==> src/rtl/pc_sequencer_pkg.sv <==
// ============================================================================
// Module  : pc_sequencer_pkg
// Purpose : Shared definitions for the kt8 fetch/decode/execute sequencer.
//           Holds the FSM state encoding, the branch opcode fields, the
//           default halt opcode and the index of the branch condition bit.
// Ports   : none (package)
// Rev     : 1.0  initial release
// ============================================================================
`default_nettype none

package pc_sequencer_pkg;

  // ST_PAUSE is only reachable when PC_SEQUENCER_SINGLE_STEP_EN is defined.
  typedef enum logic [2:0] {
    ST_IDLE   = 3'd0,
    ST_FETCH  = 3'd1,
    ST_DECODE = 3'd2,
    ST_EXEC   = 3'd3,
    ST_HALTED = 3'd4,
    ST_FAULT  = 3'd5,
    ST_PAUSE  = 3'd6
  } state_e;

  // Branch opcodes live in instruction bits [7:5].
  localparam logic [2:0] BR_UP_OP            = 3'b110;
  localparam logic [2:0] BR_DN_OP            = 3'b111;
  localparam logic [7:0] HALT_OPCODE_DEFAULT = 8'hBF;

  // Bit 4 selects conditional (on Z) versus unconditional branching.
  localparam int COND_BIT = 4;

endpackage

`default_nettype wire

==> src/rtl/pc_sequencer_branch_decode.sv <==
// ============================================================================
// Module  : pc_sequencer_branch_decode
// Purpose : Purely combinational decode of a latched kt8 instruction byte.
//           Classifies it as branch / halt / plain and resolves whether a
//           branch is taken against the supplied Z flag.
// Ports   : instr_i[7:0]  instruction byte
//           flag_z_i      zero flag used by conditional branches
//           is_branch_o   opcode field is a branch (up or down)
//           taken_o       branch is taken
//           up_o/down_o   taken branch direction (mutually exclusive)
//           dist_o[3:0]   jump distance field
//           is_halt_o     byte equals HALT_OPCODE
// Rev     : 1.0  initial release
// ============================================================================
`default_nettype none

module pc_sequencer_branch_decode
  import pc_sequencer_pkg::*;
#(
  parameter logic [7:0] HALT_OPCODE = HALT_OPCODE_DEFAULT
) (
  input  logic [7:0] instr_i,
  input  logic       flag_z_i,
  output logic       is_branch_o,
  output logic       taken_o,
  output logic       up_o,
  output logic       down_o,
  output logic [3:0] dist_o,
  output logic       is_halt_o
);

  logic [2:0] w_op;
  logic       w_op_up;
  logic       w_op_dn;

  assign w_op    = instr_i[7:5];
  assign w_op_up = (w_op == BR_UP_OP);
  assign w_op_dn = (w_op == BR_DN_OP);

  // Halt has priority so a halt opcode overlapping a branch encoding never
  // also produces a jump.
  assign is_halt_o   = (instr_i == HALT_OPCODE);
  assign is_branch_o = (w_op_up | w_op_dn) & ~is_halt_o;
  assign taken_o     = is_branch_o & (~instr_i[COND_BIT] | flag_z_i);
  assign up_o        = taken_o & w_op_up;
  assign down_o      = taken_o & w_op_dn;
  assign dist_o      = instr_i[3:0];

endmodule

`default_nettype wire

==> src/rtl/pc_sequencer.sv <==
// ============================================================================
// Module  : pc_sequencer
// Purpose : Fetch/decode/execute sequencer for the kt8 program counter.
//           Requests instruction bytes, decodes branches against Z and issues
//           exactly one PC step per instruction. All outputs are registered.
// Params  : FETCH_TIMEOUT  cycles in FETCH without ack before fault (1..255)
//           HALT_OPCODE    instruction byte that halts the sequencer
// Macro   : PC_SEQUENCER_SINGLE_STEP_EN adds step_i and a PAUSE state after
//           every EXEC; one step_i rising edge releases one instruction.
// Ports   : clk_i, rst_i (async, active-high)
//           run_i, instr_i[7:0], instr_valid_i, flag_z_i, [step_i]
//           fetch_req_o, pc_step_o, pc_jump_up_o, pc_jump_down_o,
//           pc_jump_dist_o[3:0], exec_o, instr_o[7:0], halted_o, fault_o
// Rev     : 1.0  initial release
// ============================================================================
`default_nettype none

module pc_sequencer
  import pc_sequencer_pkg::*;
#(
  parameter int unsigned FETCH_TIMEOUT = 15,
  parameter logic [7:0]  HALT_OPCODE   = HALT_OPCODE_DEFAULT
) (
  input  logic       clk_i,
  input  logic       rst_i,
  input  logic       run_i,
  input  logic [7:0] instr_i,
  input  logic       instr_valid_i,
  input  logic       flag_z_i,
`ifdef PC_SEQUENCER_SINGLE_STEP_EN
  input  logic       step_i,
`endif
  output logic       fetch_req_o,
  output logic       pc_step_o,
  output logic       pc_jump_up_o,
  output logic       pc_jump_down_o,
  output logic [3:0] pc_jump_dist_o,
  output logic       exec_o,
  output logic [7:0] instr_o,
  output logic       halted_o,
  output logic       fault_o
);

  // Last counter value still spent in FETCH; the next miss faults.
  localparam logic [7:0] C_TO_LAST = 8'(FETCH_TIMEOUT - 1);

  state_e     state_q, state_d;
  logic [7:0] cnt_q, cnt_d;
  logic [7:0] instr_q, instr_d;
  logic       fetch_req_q, fetch_req_d;
  logic       pc_step_q, pc_step_d;
  logic       up_q, up_d;
  logic       down_q, down_d;
  logic [3:0] dist_q, dist_d;
  logic       exec_q, exec_d;
  logic       halted_q, halted_d;
  logic       fault_q, fault_d;

  logic       w_is_branch;
  logic       w_taken;
  logic       w_up;
  logic       w_down;
  logic [3:0] w_dist;
  logic       w_is_halt;

`ifdef PC_SEQUENCER_SINGLE_STEP_EN
  logic step_q;
  logic w_step_rise;
  assign w_step_rise = step_i & ~step_q;
`endif

  // Decodes the latched byte; flag_z_i is only consumed on the DECODE->EXEC
  // edge, so later flag changes cannot alter the branch outcome.
  pc_sequencer_branch_decode #(
    .HALT_OPCODE (HALT_OPCODE)
  ) u_branch_decode (
    .instr_i     (instr_q),
    .flag_z_i    (flag_z_i),
    .is_branch_o (w_is_branch),
    .taken_o     (w_taken),
    .up_o        (w_up),
    .down_o      (w_down),
    .dist_o      (w_dist),
    .is_halt_o   (w_is_halt)
  );

  always_comb begin
    state_d   = state_q;
    cnt_d     = cnt_q;
    instr_d   = instr_q;
    pc_step_d = 1'b0;
    up_d      = 1'b0;
    down_d    = 1'b0;
    dist_d    = 4'h0;
    exec_d    = 1'b0;

    case (state_q)
      ST_IDLE: begin
        if (run_i) state_d = ST_FETCH;
      end
      ST_FETCH: begin
        // A valid ack on the timeout cycle still wins over the fault.
        if (instr_valid_i) begin
          instr_d = instr_i;
          cnt_d   = 8'h00;
          state_d = ST_DECODE;
        end else if (cnt_q == C_TO_LAST) begin
          cnt_d   = 8'h00;
          state_d = ST_FAULT;
        end else begin
          cnt_d   = cnt_q + 8'h01;
        end
      end
      ST_DECODE: begin
        if (w_is_halt) begin
          state_d = ST_HALTED;
        end else begin
          // EXEC strobes are prepared here so they appear registered in EXEC.
          state_d   = ST_EXEC;
          pc_step_d = 1'b1;
          up_d      = w_up;
          down_d    = w_down;
          dist_d    = w_taken ? w_dist : 4'h0;
          exec_d    = ~w_is_branch;
        end
      end
      ST_EXEC: begin
`ifdef PC_SEQUENCER_SINGLE_STEP_EN
        state_d = ST_PAUSE;
`else
        state_d = run_i ? ST_FETCH : ST_IDLE;
`endif
      end
`ifdef PC_SEQUENCER_SINGLE_STEP_EN
      ST_PAUSE: begin
        if (w_step_rise) state_d = run_i ? ST_FETCH : ST_IDLE;
      end
`endif
      ST_HALTED: state_d = ST_HALTED;
      ST_FAULT:  state_d = ST_FAULT;
      default:   state_d = ST_IDLE;
    endcase

    fetch_req_d = (state_d == ST_FETCH);
    halted_d    = (state_d == ST_HALTED);
    fault_d     = (state_d == ST_FAULT);
  end

  always_ff @(posedge clk_i or posedge rst_i) begin
    if (rst_i) begin
      state_q     <= ST_IDLE;
      cnt_q       <= 8'h00;
      instr_q     <= 8'h00;
      fetch_req_q <= 1'b0;
      pc_step_q   <= 1'b0;
      up_q        <= 1'b0;
      down_q      <= 1'b0;
      dist_q      <= 4'h0;
      exec_q      <= 1'b0;
      halted_q    <= 1'b0;
      fault_q     <= 1'b0;
`ifdef PC_SEQUENCER_SINGLE_STEP_EN
      step_q      <= 1'b0;
`endif
    end else begin
      state_q     <= state_d;
      cnt_q       <= cnt_d;
      instr_q     <= instr_d;
      fetch_req_q <= fetch_req_d;
      pc_step_q   <= pc_step_d;
      up_q        <= up_d;
      down_q      <= down_d;
      dist_q      <= dist_d;
      exec_q      <= exec_d;
      halted_q    <= halted_d;
      fault_q     <= fault_d;
`ifdef PC_SEQUENCER_SINGLE_STEP_EN
      step_q      <= step_i;
`endif
    end
  end

  assign fetch_req_o    = fetch_req_q;
  assign pc_step_o      = pc_step_q;
  assign pc_jump_up_o   = up_q;
  assign pc_jump_down_o = down_q;
  assign pc_jump_dist_o = dist_q;
  assign exec_o         = exec_q;
  assign instr_o        = instr_q;
  assign halted_o       = halted_q;
  assign fault_o        = fault_q;

endmodule

`default_nettype wire

==> config.mk <==
export PLATFORM = asap7
export DESIGN_NAME = pc_sequencer
export DESIGN_NICKNAME = d
export VERILOG_FILES = /design/src/rtl/pc_sequencer_pkg.sv /design/src/rtl/pc_sequencer_branch_decode.sv /design/src/rtl/pc_sequencer.sv
export SDC_FILE = /design/constraint.sdc
export NUM_CORES = 1
export LEC_CHECK = 0
export BUFFER_PORTS_ARGS = -buffer_cell BUFx3_ASAP7_75t_R
export CORE_ASPECT_RATIO = 1.5
export CORE_MARGIN = 2.5
export CORE_UTILIZATION = 62
export CORNER = BC
export CTS_BUF_LIST = BUFx8_ASAP7_75t_R
export DETAILED_ROUTE_END_ITERATION = 16
export GPL_ROUTABILITY_DRIVEN = 0
export GPL_TIMING_DRIVEN = 0
export HOLD_SLACK_MARGIN = 6.0
export PLACE_DENSITY = 0.95
export SKIP_LAST_GASP = 1
export SYNTH_ARGS = -nofsm -noshare
export SYNTH_HDL_FRONTEND = slang
export SYNTH_SLANG_ARGS = --single-unit
export TNS_END_PERCENT = 50
==> constraint.sdc <==
# times in ps, capacitances in fF
create_clock -name clk_i -period 450 [get_ports clk_i]
set_input_delay 90 -clock clk_i [delete_from_list [all_inputs] [get_ports clk_i]]
set_output_delay 90 -clock clk_i [all_outputs]
set_load 0.5 [all_outputs]
* Yosys cells after proc, flatten, opt, wreduce, memory -nomap -nowiden
Cells that the tools add are included.
W data, S select, Z words.
** Operators by class
- Add/sub/neg operators :: 1
- Reduce and logical (&&, ||, !) cells :: 2
- Mux-type cells :: 19
- Eq/ne operators :: 12
- Bitwise operators :: 9
** Operators by type and width (number)
- $eq A3 B3 Y1 const B :: 6
- $pmux W3 S6 :: 1
- $mux W8 :: 2
- $mux W3 :: 4
- $mux W4 :: 3
- $mux W1 :: 9
- $add A8 B1 Y8 const B :: 1
- $eq A8 B4 Y1 const B :: 1
- $eq A8 B8 Y1 const B :: 1
- $eq A3 B1 Y1 const B :: 2
- $eq A3 B2 Y1 const B :: 2
- $and A1 B1 Y1 :: 4
- $logic_not A3 Y1 :: 1
- $not A1 Y1 :: 3
- $or A1 B1 Y1 :: 2
- $reduce_and A2 Y1 :: 1
** Word-level totals
- Input port bits :: 13
- Bits in registers :: 30
- Output and inout bits :: 19
- Logic and storage cells :: 54

* Logic depth before layout (Yosys ltp)
Gate-level depths: netlist of the first run.
- Depth after elaboration :: 7
- Depth in mapped cells :: 7
- Depth with buffers taken out :: 4

* By module
Synthesis of the first run repeated with hierarchy kept, for this count alone.
** Unflattened totals
- Cell total of the unflattened synthesis :: 164
- Area, all modules :: 22.920 um2
** By module, submodules not included
- pc_sequencer :: instances 1, cells each 151, area each 21.622 um2, seq. area each 11.372 um2
- pc_sequencer_branch_decode :: instances 1, cells each 13, area each 1.298 um2, seq. area each 0.000 um2

* Worst setup path after synthesis of the first run
Ideal clock, no wire load.
- Path kind :: input -> register
- Start point :: input port instr_valid_i
- End point :: register instr_q[2] (netlist: instr_o[2])
- Library setup time :: 14.7 ps
- Stages :: 7
- Buffers on the path :: 3
- Path slack :: 241.5 ps
- Arrival time :: 193.8 ps
- Data required time :: 435.3 ps
- Path through :: BUFx6f INVx5 OR4x1 BUFx6f BUFx12f NAND2x1 OA21x2
** On the way
- Cells in the longest elaborated chain, start to end :: 1
** RTL lines
- start, declared :: RTL line pc_sequencer.sv:28 : input logic instr_valid_i,
- $reduce_and A2 Y1 (no line)
- end signal, assigned :: RTL line pc_sequencer.sv:168 : instr_q <= instr_d;
- end, declared :: RTL line pc_sequencer.sv:49 : logic [7:0] instr_q, instr_d;
Every way passes these cells.
A chain may end at the register's enable or synchronous reset.

* Final worst setup path of the first run
- Start point :: register instr_q[5] (netlist: instr_o[5])
- End point :: output port instr_o[5]
** RTL lines
- end, declared :: RTL line pc_sequencer.sv:39 : output logic [7:0] instr_o,
No word-level cell between the ends.

==> reports/metrics.cfg, run 1 <==
[timing]
fmax_ghz = 4.65
tightest_slew_ps = 186
period_needed_ps = 215
hold_ws_ps = 43.9
finalHoldViolCount = 0
maxSlewViolCount = 0
rsz0062_at_grt = false
fin_crit_sh = 0.478
tns_ps = 0
fin_skew_ps = 1.76
max-slew-margin-rel = 0.418
final-setup-viol-count = 0

[synthesis]
synth_seq_cells = 30
avgSynthCellArea_um2 = 0.149
yosys_most_used_dff = DFFASRHQNx1
syn_area_um2 = 22.6
seq_area_frac_synth = 0.504
async_reset_ff_frac = 1.00
yosys.cell_types.count = 35
yosys_warnings = 1
syn_inst = 151

[clocking]
cts_buffers = 5
clk_latency_ps = 35
htreeDepth = 2
cts_tree = built
cts_resized = 0
clk_path_buf_depth = 2
hold_buffers = 0
clk_pin_slew_ps = 10
cts_root_buffer = BUFx8
postCtsSetupRepairBufs = 0
cts_sinks = 30

[route]
ant_nets = 0
first_pass_iters = 2
dr_wl_m4_um = 50
m3_length_um = 268
drt-total-wl_um = 477
vias = 1634
drtIter0Drc = 33
wl_m2_um = 138
avgViaCountPerCell = 6.05
drc = 0
drt-wirelength-per-cell_um = 1.77

[floorplan]
fp.dieH_um = 12.4
core_area_um2 = 34.1
start_util = 0.662
die_area_um2 = 123
io-pin-count = 32
die_w_um = 9.93
row_count = 26

[setup_path]
rr_endpoint = instr_o[2]
crit_arrival_ps = 125
critPathRequiredTime_ps = 360
start_kind = register
worstSetupStartpoint = instr_o[5]
r2r_slack_ps = 264
critical-path-slowest-cell = DFFASRHQNx1
criticalPathCategory = register to output port
crit_end = instr_o[5]
cp_max_fo = 5
worstReg2RegStart = state_q[2]
cp-end-kind = output port
cp_cell_sequence = INVx1, BUFx3
reg2regPathDepth = 6
cpPeakStageDelay_ps = 56

[power_and_ir_drop]
p_int_mw = 0.326
pwr-share-seq = 0.352
power_density_nw_per_um2 = 17100
ir_drop_uv = 5170
power.share.switching = 0.352
p_total_mw = 0.503
switchingPower_mw = 0.177
p_leak_nw = 14.6
combPwrFrac = 0.418
p_clk_frac = 0.230

[finish]
area_growth_pct = 30.2
diodes = 0
final_cell_area_um2 = 29.4
final_cell_mix = DFFASRHQNx1, TIEHIx1, BUFx3
fin_cells = 270
final_nets = 230
layout-drive-gt1-share = 0.339

[global_routing]
grt_pass1_vias = 1589
grt_max_degree = 31
grt_overflow = 0
globalRouteTotalUtil = 0.0494
grt_pass1_wl_um = 778

[min_path]
hp-class = register to register

[placement]
io_buffers = 30
placed_cells = 262
dp_hpwl_um = 367
dpl_cell_area_um2 = 28.0

[status]
status = finished clean

[flow_run]
maxCapViolCount = 0

==> layer usage <==
metal,vias to the layer above,GRT usage,share of wire
M7,-,0,0
M6,0,0,0
M5,0,0.0206,0.042
M4,22,0.0258,0.10
M1,599,-,-
M3,107,0.112,0.56
M2,906,0.0805,0.29
==> power by group through the flow <==
| stage | combinational, mW | clock, mW | sequential (mW) |
|---|---|---|---|
| 2_1_floorplan | 0.159 | 0 | 0.171 |
| 3_3_place_gp | 0.204 | 0 | 0.176 |
| 3_5_place_dp | 0.208 | 0 | 0.177 |
| 4_1_cts | 0.211 | 0.116 | 0.176 |
| 5_1_grt | 0.220 | 0.118 | 0.180 |
| 6_report | 0.210 | 0.116 | 0.177 |
==> registers in the layout, indices dropped and copies added, names as in the netlist, 3 cells and up <==
register	cells
state_q	3
instr_o	8
pc_jump_dist_o	4
cnt_q	8
==> Yosys cell counts, drive strengths merged, types with 2 or more instances <==
library cell,n,area [µm²]
AND2,6,0.583
AOI21,3,0.350
OR5,2,0.233
OA211,3,0.350
NOR2,11,0.962
DFFASRHQN,30,11.4
OR3,4,0.350
AND5,2,0.408
OA21,12,1.22
OAI22,3,0.437
BUF,4,0.627
NAND2,14,1.22
AO32,2,0.233
INV,30,1.40
AO21,3,0.277
OR4,4,0.408
AND3,5,0.554
OR2,4,0.350
==> metrics by stage <==
stage,setup WS (ps),util
finish,235,0.861
floorplan,242,-
detailed placement,233,0.820
global route,231,0.861
CTS,235,0.861
global placement,235,0.820
==> worst min path at each step <==
stage	depth (start not counted)	start	to
after floorplan	1	cnt_q[7]	cnt_q[7]
after global placement	1	cnt_q[7]	cnt_q[7]
after detailed placement	1	cnt_q[7]	cnt_q[7]
after CTS	1	cnt_q[7]	cnt_q[7]
after global routing	1	cnt_q[7]	cnt_q[7]
final	1	cnt_q[7]	cnt_q[7]
==> critical path: cells and delay by family, from the launching register on <==
family,cells,cell delay [ps]
flip-flops,1,56
buffers and inverters,2,33
==> cell type report <==
type | count | area, µm²
Timing Repair Buffer | 30 | 2.62
Multi-Input combinational cell | 86 | 9.13
Inverter | 30 | 1.40
Fill cell | 144 | 4.74
Tie cell | 30 | 1.31
Sequential cell | 30 | 11.4
Clock buffer | 8 | 1.40
Buffer | 4 | 0.627
Tap cell | 52 | 1.52
==> logic make-up (layout without fill, tap and decap cells) <==
family          Yosys count  after routing  share of synthesized area
xor+xnor                  1              1                    0.00711
compound gates           32             32                      0.168
flops                    30             30                      0.504
other cells               1             30                    0.00194
simple gates             53             53                      0.229
buf+inv                  34             72                     0.0898
No activity file was read; power rests on OpenSTA's default activity.
==> run 2: changes to the inputs <==
CORE_UTILIZATION = 52   (was 62)
PLACE_DENSITY = 0.9   (was 0.95)
clock period = 180 ps   (was 450 ps; I/O delays follow)
==> reports/metrics.cfg, run 2 (synthesized netlist as in run 1, its figures left out) <==
[status]
status = finished clean  ; unchanged

[global_routing]
globalRouteTotalUtil = 0.0418  ; was 0.0494
grt_overflow = 0  ; unchanged
grt_pass1_vias = 1527  ; was 1589
grt_pass1_wl_um = 726  ; was 778 µm
grt_max_degree = 31  ; unchanged

[clocking]
cts_buffers = 5  ; unchanged
clk_pin_slew_ps = 11  ; was 10 ps
htreeDepth = 2  ; unchanged
cts_tree = built  ; unchanged
clk_path_buf_depth = 2  ; unchanged
hold_buffers = 0  ; unchanged
clk_latency_ps = 36  ; was 35 ps
cts_resized = 0  ; unchanged
cts_sinks = 30  ; unchanged
cts_root_buffer = BUFx8  ; unchanged
postCtsSetupRepairBufs = 2  ; was 0

[finish]
layout-drive-gt1-share = 0.348  ; was 0.339
nFillCells = 224  ; was 144
final_nets = 233  ; was 230
diodes = 0  ; unchanged
fin_cells = 279  ; was 270
final_common_cell = BUFx3
final_cell_mix = BUFx3, DFFASRHQNx1, TIEHIx1  ; was DFFASRHQNx1, TIEHIx1, BUFx3
area_growth_pct = 30.6  ; was 30.2%

[min_path]
hp-class = input pin to register  ; was register to register

[placement]
io_buffers = 30  ; unchanged
placed_cells = 268  ; was 262
dp_hpwl_um = 339  ; was 367 µm

[route]
drtIter0Drc = 38  ; was 33
avgViaCountPerCell = 5.65  ; was 6.05
drc = 0  ; unchanged
vias = 1576  ; was 1634
drt-wirelength-per-cell_um = 1.57  ; was 1.77 µm
first_pass_iters = 4  ; was 2
drt-total-wl_um = 439  ; was 477 µm
ant_nets = 0  ; unchanged

[flow_run]
maxCapViolCount = 0  ; unchanged

[timing]
period_needed_ps = 179
fin_crit_sh = 0.995
maxSlewViolCount = 0  ; unchanged
max-slew-margin-rel = 0.438  ; was 0.418
hold_ws_ps = 13.6  ; was 43.9 ps
rsz0062_at_grt = true  ; was false
tightest_slew_ps = 180  ; was 186 ps
fmax_ghz = 5.58
fin_skew_ps = 1.59  ; was 1.76 ps
finalHoldViolCount = 0  ; unchanged
final-setup-viol-count = 0  ; unchanged

[setup_path]
start_kind = register  ; unchanged
critPathRequiredTime_ps = 202  ; was 360 ps
cp_top_family = simple AND/OR/NAND/NOR gates  ; was flip-flops
cp_cell_sequence = OR4x1, OR5x1, AOI221x1, OA211x2  ; was INVx1, BUFx3
criticalPathCategory = register to register  ; was register to output port
cpPeakStageDelay_ps = 56  ; about the same
worst-path-buf-inv = 0  ; was 2
critical-path-slowest-cell = DFFASRHQNx1  ; unchanged
cp_max_fo = 5  ; unchanged
cp-end-kind = register  ; was output port
crit_arrival_ps = 201  ; was 125 ps

[floorplan]
io-pin-count = 32  ; unchanged
die_w_um = 10.4  ; was 9.93 µm
fp.dieH_um = 13.1  ; was 12.4 µm
start_util = 0.545  ; was 0.662
row_count = 29  ; was 26
core_area_um2 = 41.4  ; was 34.1 µm²
die_area_um2 = 136  ; was 123 µm²

[power_and_ir_drop]
power_density_nw_per_um2 = 40600  ; was 17100 nW/µm²
ir_drop_uv = 11300  ; was 5170 µV
p_leak_nw = 14.6  ; about the same

-- run 2: changes by cell type in the layout (fill, tap and decap cells not counted) --
| cell | previous run | this run |
|---|---|---|
| INVx3 | 0 | 1 |
| BUFx3 | 30 | 33 |
| INVx2 | 2 | 4 |
| BUFx8 | 8 | 5 |
-- run 2: cell type report --
| class | count | area [µm²] | share of cell area |
|---|---|---|---|
| multi-input cells | 86 | 9.13 | 0.310 |
| clock buffers | 5 | 0.875 | 0.0297 |
| clock inverters | 3 | 0.190 | 0.00643 |
| well taps | 58 | 1.69 | 0.0574 |
| repair buffers | 33 | 2.89 | 0.0979 |
| inverters | 30 | 1.40 | 0.0475 |
| plain buffers | 4 | 0.627 | 0.0213 |
| flip-flops and latches | 30 | 11.4 | 0.386 |
| tie cells | 30 | 1.31 | 0.0445 |
-- run 2: path summary, 6_finish.rpt --
| kind | slack (ps) | depth (start not counted) | startpoint | end |
|---|---|---|---|---|
| min in group asynchronous | 45 | 2 | rst_i | instr_o[2] |
| setup / recovery | 0.8 | 4 | instr_o[3] | halted_o |
| hold / removal | 14 | 2 | instr_i[7] | instr_o[7] |
| max in group asynchronous | 108 | 2 | rst_i | cnt_q[5] |
| hold reg to reg | 44 | 1 | cnt_q[7] | cnt_q[7] |
| setup reg to reg | 0.8 | 4 | instr_o[3] | halted_o |
-- run 2: where the power goes --
part	internal, mW	switching (mW)
Clock	0.132	0.0942
Combinational	0.297	0.240
Sequential	0.327	0.106
Total	0.756	0.440
-- run 2: worst register-to-register path, stage delays in order (launching register included) --
cell and delay (ps):
DFFASRHQNx1 56, OR4x1 32, OR5x1 40, AOI221x1 17
OA211x2 21
-- run 2: routing by layer --
metal	up-vias	wire length, µm	GRT usage
M4	18	50	0.0219
M1	605	-	-
M7	-	0	0
M2	853	137	0.0710
M3	100	232	0.0900
M6	0	0	0
M5	0	19	0.0205
-- run 2: through the flow --
step | area (µm²) | setup TNS [ps] | worst slack, ps | util | power (mW)
after floorplan | 23.8 | 0 | 10.5 | - | 0.827
after global placement | 28.2 | 0 | 2.58 | 0.679 | 0.956
after detailed placement | 28.2 | 0 | 0.707 | 0.679 | 0.962
after CTS | 29.4 | 0 | 1.60 | 0.709 | 1.19
after global routing | 29.5 | -2.09 | -2.09 | 0.711 | 1.24
final | 29.5 | 0 | 0.815 | 0.711 | 1.20
==> run 3: changes to the inputs <==
SYNTH_HIERARCHICAL = 1   (was unset)
SYNTH_MINIMUM_KEEP_SIZE = 0   (was unset)
==> reports/metrics.cfg, run 3 <==
[status]
status = complete, but fails checks  ; was finished clean
violations = negative setup slack

[route]
drt-total-wl_um = 437  ; was 439 µm
drc = 0  ; unchanged
vias = 1579  ; was 1576
wl_m2_um = 123  ; was 137 µm
drt-wirelength-per-cell_um = 1.46  ; was 1.57 µm
dr_wl_m4_um = 40  ; was 50 µm
m3_length_um = 240  ; was 232 µm
first_pass_iters = 2  ; was 4
avgViaCountPerCell = 5.28  ; was 5.65
drtIter0Drc = 53  ; was 38
ant_nets = 0  ; unchanged

[synthesis]
avgSynthCellArea_um2 = 0.140  ; was 0.149 µm²
synth_top_cell_by_area = DFFASRHQNx1  ; unchanged
synth_common_cells = INVx1, DFFASRHQNx1, AND3x1, NAND2x1, OA21x2  ; was DFFASRHQNx1, INVx1, NAND2x1
syn_inst = 164  ; was 151
syn_area_um2 = 22.9  ; was 22.6 µm²
yosysMostFrequentCell = INVx1  ; was DFFASRHQNx1
yosys.cell_types.count = 34  ; was 35
async_reset_ff_frac = 1.00  ; unchanged
seq_area_frac_synth = 0.496  ; was 0.504
yosys_warnings = 33  ; was 1
synth_seq_cells = 30  ; unchanged
synth_area_leaders = DFFASRHQNx1, INVx1, OA21x2  ; was DFFASRHQNx1, NAND2x1, OA21x2
synth_top_area_frac = 0.496  ; was 0.504
yosys_most_used_dff = DFFASRHQNx1  ; unchanged

[placement]
dp_slack_ps = -23.9  ; was 0.707 ps
dpl_cell_area_um2 = 28.5  ; was 28.2 µm²
io_buffers = 30  ; unchanged
dp_hpwl_um = 338  ; was 339 µm

[clocking]
clk_path_buf_depth = 2  ; unchanged
cts_buffers = 5  ; unchanged
cts_root_buffer = BUFx8  ; unchanged
cts_sinks = 30  ; unchanged
clk_pin_slew_ps = 10  ; was 11 ps
htreeDepth = 2  ; unchanged
hold_buffers = 0  ; unchanged
clk_latency_ps = 35  ; was 36 ps
cts_tree = built  ; unchanged

[min_path]
hp-class = input pin to register  ; unchanged
hold_depth = 2  ; unchanged
holdPathEnd = instr_o[2]  ; was instr_o[7]
hp-start = instr_i[2]  ; was instr_i[7]

[setup_path]
worstReg2RegStart = instr_o[3]  ; unchanged
criticalPathCategory = register to register  ; unchanged
critPathRequiredTime_ps = 201  ; was 202 ps
cp_max_fo = 3  ; was 5
reg2regPathDepth = 7  ; was 4
cp-end-kind = register  ; unchanged
start_kind = register  ; unchanged
crit_arrival_ps = 222  ; was 201 ps
r2r_slack_ps = -21  ; was 0.8 ps
rr_endpoint = halted_o  ; unchanged

[timing]
fmax_ghz = 4.98  ; was 5.58 GHz
final-setup-viol-count = 6  ; was 0
tns_ps = -74.9  ; was 0 ps
finalHoldViolCount = 0  ; unchanged
tightest_slew_ps = 175  ; was 180 ps
fin_ws_ps = -21.0  ; was 0.815 ps
max-slew-margin-rel = 0.454  ; was 0.438
fin_crit_sh = 1.12  ; was 0.995
fin_skew_ps = 1.63  ; was 1.59 ps
rsz0062_at_grt = true  ; unchanged
maxSlewViolCount = 0  ; unchanged
period_needed_ps = 201  ; was 179 ps

[floorplan]
start_util = 0.548  ; was 0.545
row_count = 29  ; unchanged
io-pin-count = 32  ; unchanged
die_area_um2 = 137  ; was 136 µm²
die_w_um = 10.4  ; about the same
fp.dieH_um = 13.1  ; about the same
core_area_um2 = 41.9  ; was 41.4 µm²

[global_routing]
grt_overflow = 0  ; unchanged
grt_pass1_wl_um = 717  ; was 726 µm
grt_pass1_vias = 1534  ; was 1527
grt_max_degree = 31  ; unchanged
globalRouteTotalUtil = 0.0401  ; was 0.0418

[finish]
final_cell_mix = BUFx3, INVx1, DFFASRHQNx1, TIEHIx1  ; was BUFx3, DFFASRHQNx1, TIEHIx1
final_cell_area_um2 = 30.6  ; was 29.5 µm²
final_nets = 253  ; was 233
nFillCells = 204  ; was 224
diodes = 0  ; unchanged
final_common_cell = BUFx3  ; unchanged
area_growth_pct = 33.5  ; was 30.6%
layout-drive-gt1-share = 0.378  ; was 0.348

[flow_run]
maxCapViolCount = 0  ; unchanged

[power_and_ir_drop]
ir_drop_uv = 17600  ; was 11300 µV
power_density_nw_per_um2 = 41000  ; was 40600 nW/µm²
p_leak_nw = 15.4  ; was 14.6 nW
p_total_mw = 1.26  ; was 1.20 mW

-- run 3: changes by cell type after synthesis, moves of 3 or more --
cell	delta
AND4x2	+3
OAI22x1	-3
AND3x1	+5
NAND2x1	-5
OR2x2	-3
NOR2x1	-3
OA21x2	-3
AND2x2	+3
OR3x1	-3
INVx1	+9
AO21x1	+6
OA211x2	+3
BUFx2	+3
-- run 3: metal layers --
layer  GRT usage  vias to the layer above  share of wire
M1             -                      648              -
M2        0.0620                      829           0.28
M3        0.0895                       80           0.55
M4        0.0189                       22          0.092
M5        0.0235                        0          0.076
M6             0                        0              0
M7             0                        -              0
-- run 3: timing repair --
action                                  4_1_cts  5_1_grt
endpoints found under the setup margin        6        7
gates resized for setup                       1        0
setup buffers                                 9        1
pin swaps                                     2        0
cloned                                        0        0
hold endpoints to repair                      0        0
-- run 3: cell families (layout without fill, tap and decap cells) --
family,after synthesis,count (layout),synth area share
and+or+nand+nor,50,50,0.216
buffers and inverters,49,97,0.122
AOI/OAI and AO/OA,33,33,0.158
DFF,30,30,0.496
adders and majority gates,1,1,0.00573
other,1,30,0.00191
-- run 3: layout make-up --
cell class              count  area [µm²]  share of cell area
well taps                  58        1.69              0.0553
clock inverters             2       0.102             0.00334
tie cells                  30        1.31              0.0429
plain buffers              10        1.05              0.0343
clock buffers               6        1.05              0.0343
inverters                  39        1.81              0.0591
flip-flops and latches     30        11.4               0.372
repair buffers             40        3.50               0.114
multi-input cells          84        8.70               0.285
-- run 3: worst max-delay path by stage --
stage,slack [ps],depth (start not counted),to,start
after floorplan,-13,7,fault_o,instr_o[0]
after global placement,-23,6,fetch_req_o,instr_o[0]
after detailed placement,-24,6,fetch_req_o,instr_o[4]
after CTS,-17,7,halted_o,instr_o[3]
after global routing,-25,7,halted_o,instr_o[3]
final,-21,7,halted_o,instr_o[3]
-- run 3: through the flow --
stage | util | hold WS (ps) | instances
2_1_floorplan | - | 40.9 | 193
3_3_place_gp | 0.681 | 48.0 | 281
3_5_place_dp | 0.681 | 47.9 | 281
4_1_cts | 0.729 | 13.8 | 298
5_1_grt | 0.731 | 13.3 | 299
6_report | 0.731 | 14.1 | 299
-- run 3: worst max-delay path, cell delays in order, from the launching register on --
cell,delay [ps]
DFFASRHQNx1,42
INVx1,14
AND4x1,26
AND5x2,27
AND4x2,27
AOI221x1,21
BUFx3,22
NOR3x1,7
-- run 3: power breakdown --
part	internal (mW)	switching, mW	leakage [nW]	total [mW]
Combinational	0.342	0.280	11.2	0.622
Sequential	0.324	0.0691	3.30	0.393
Clock	0.153	0.0875	0.962	0.241
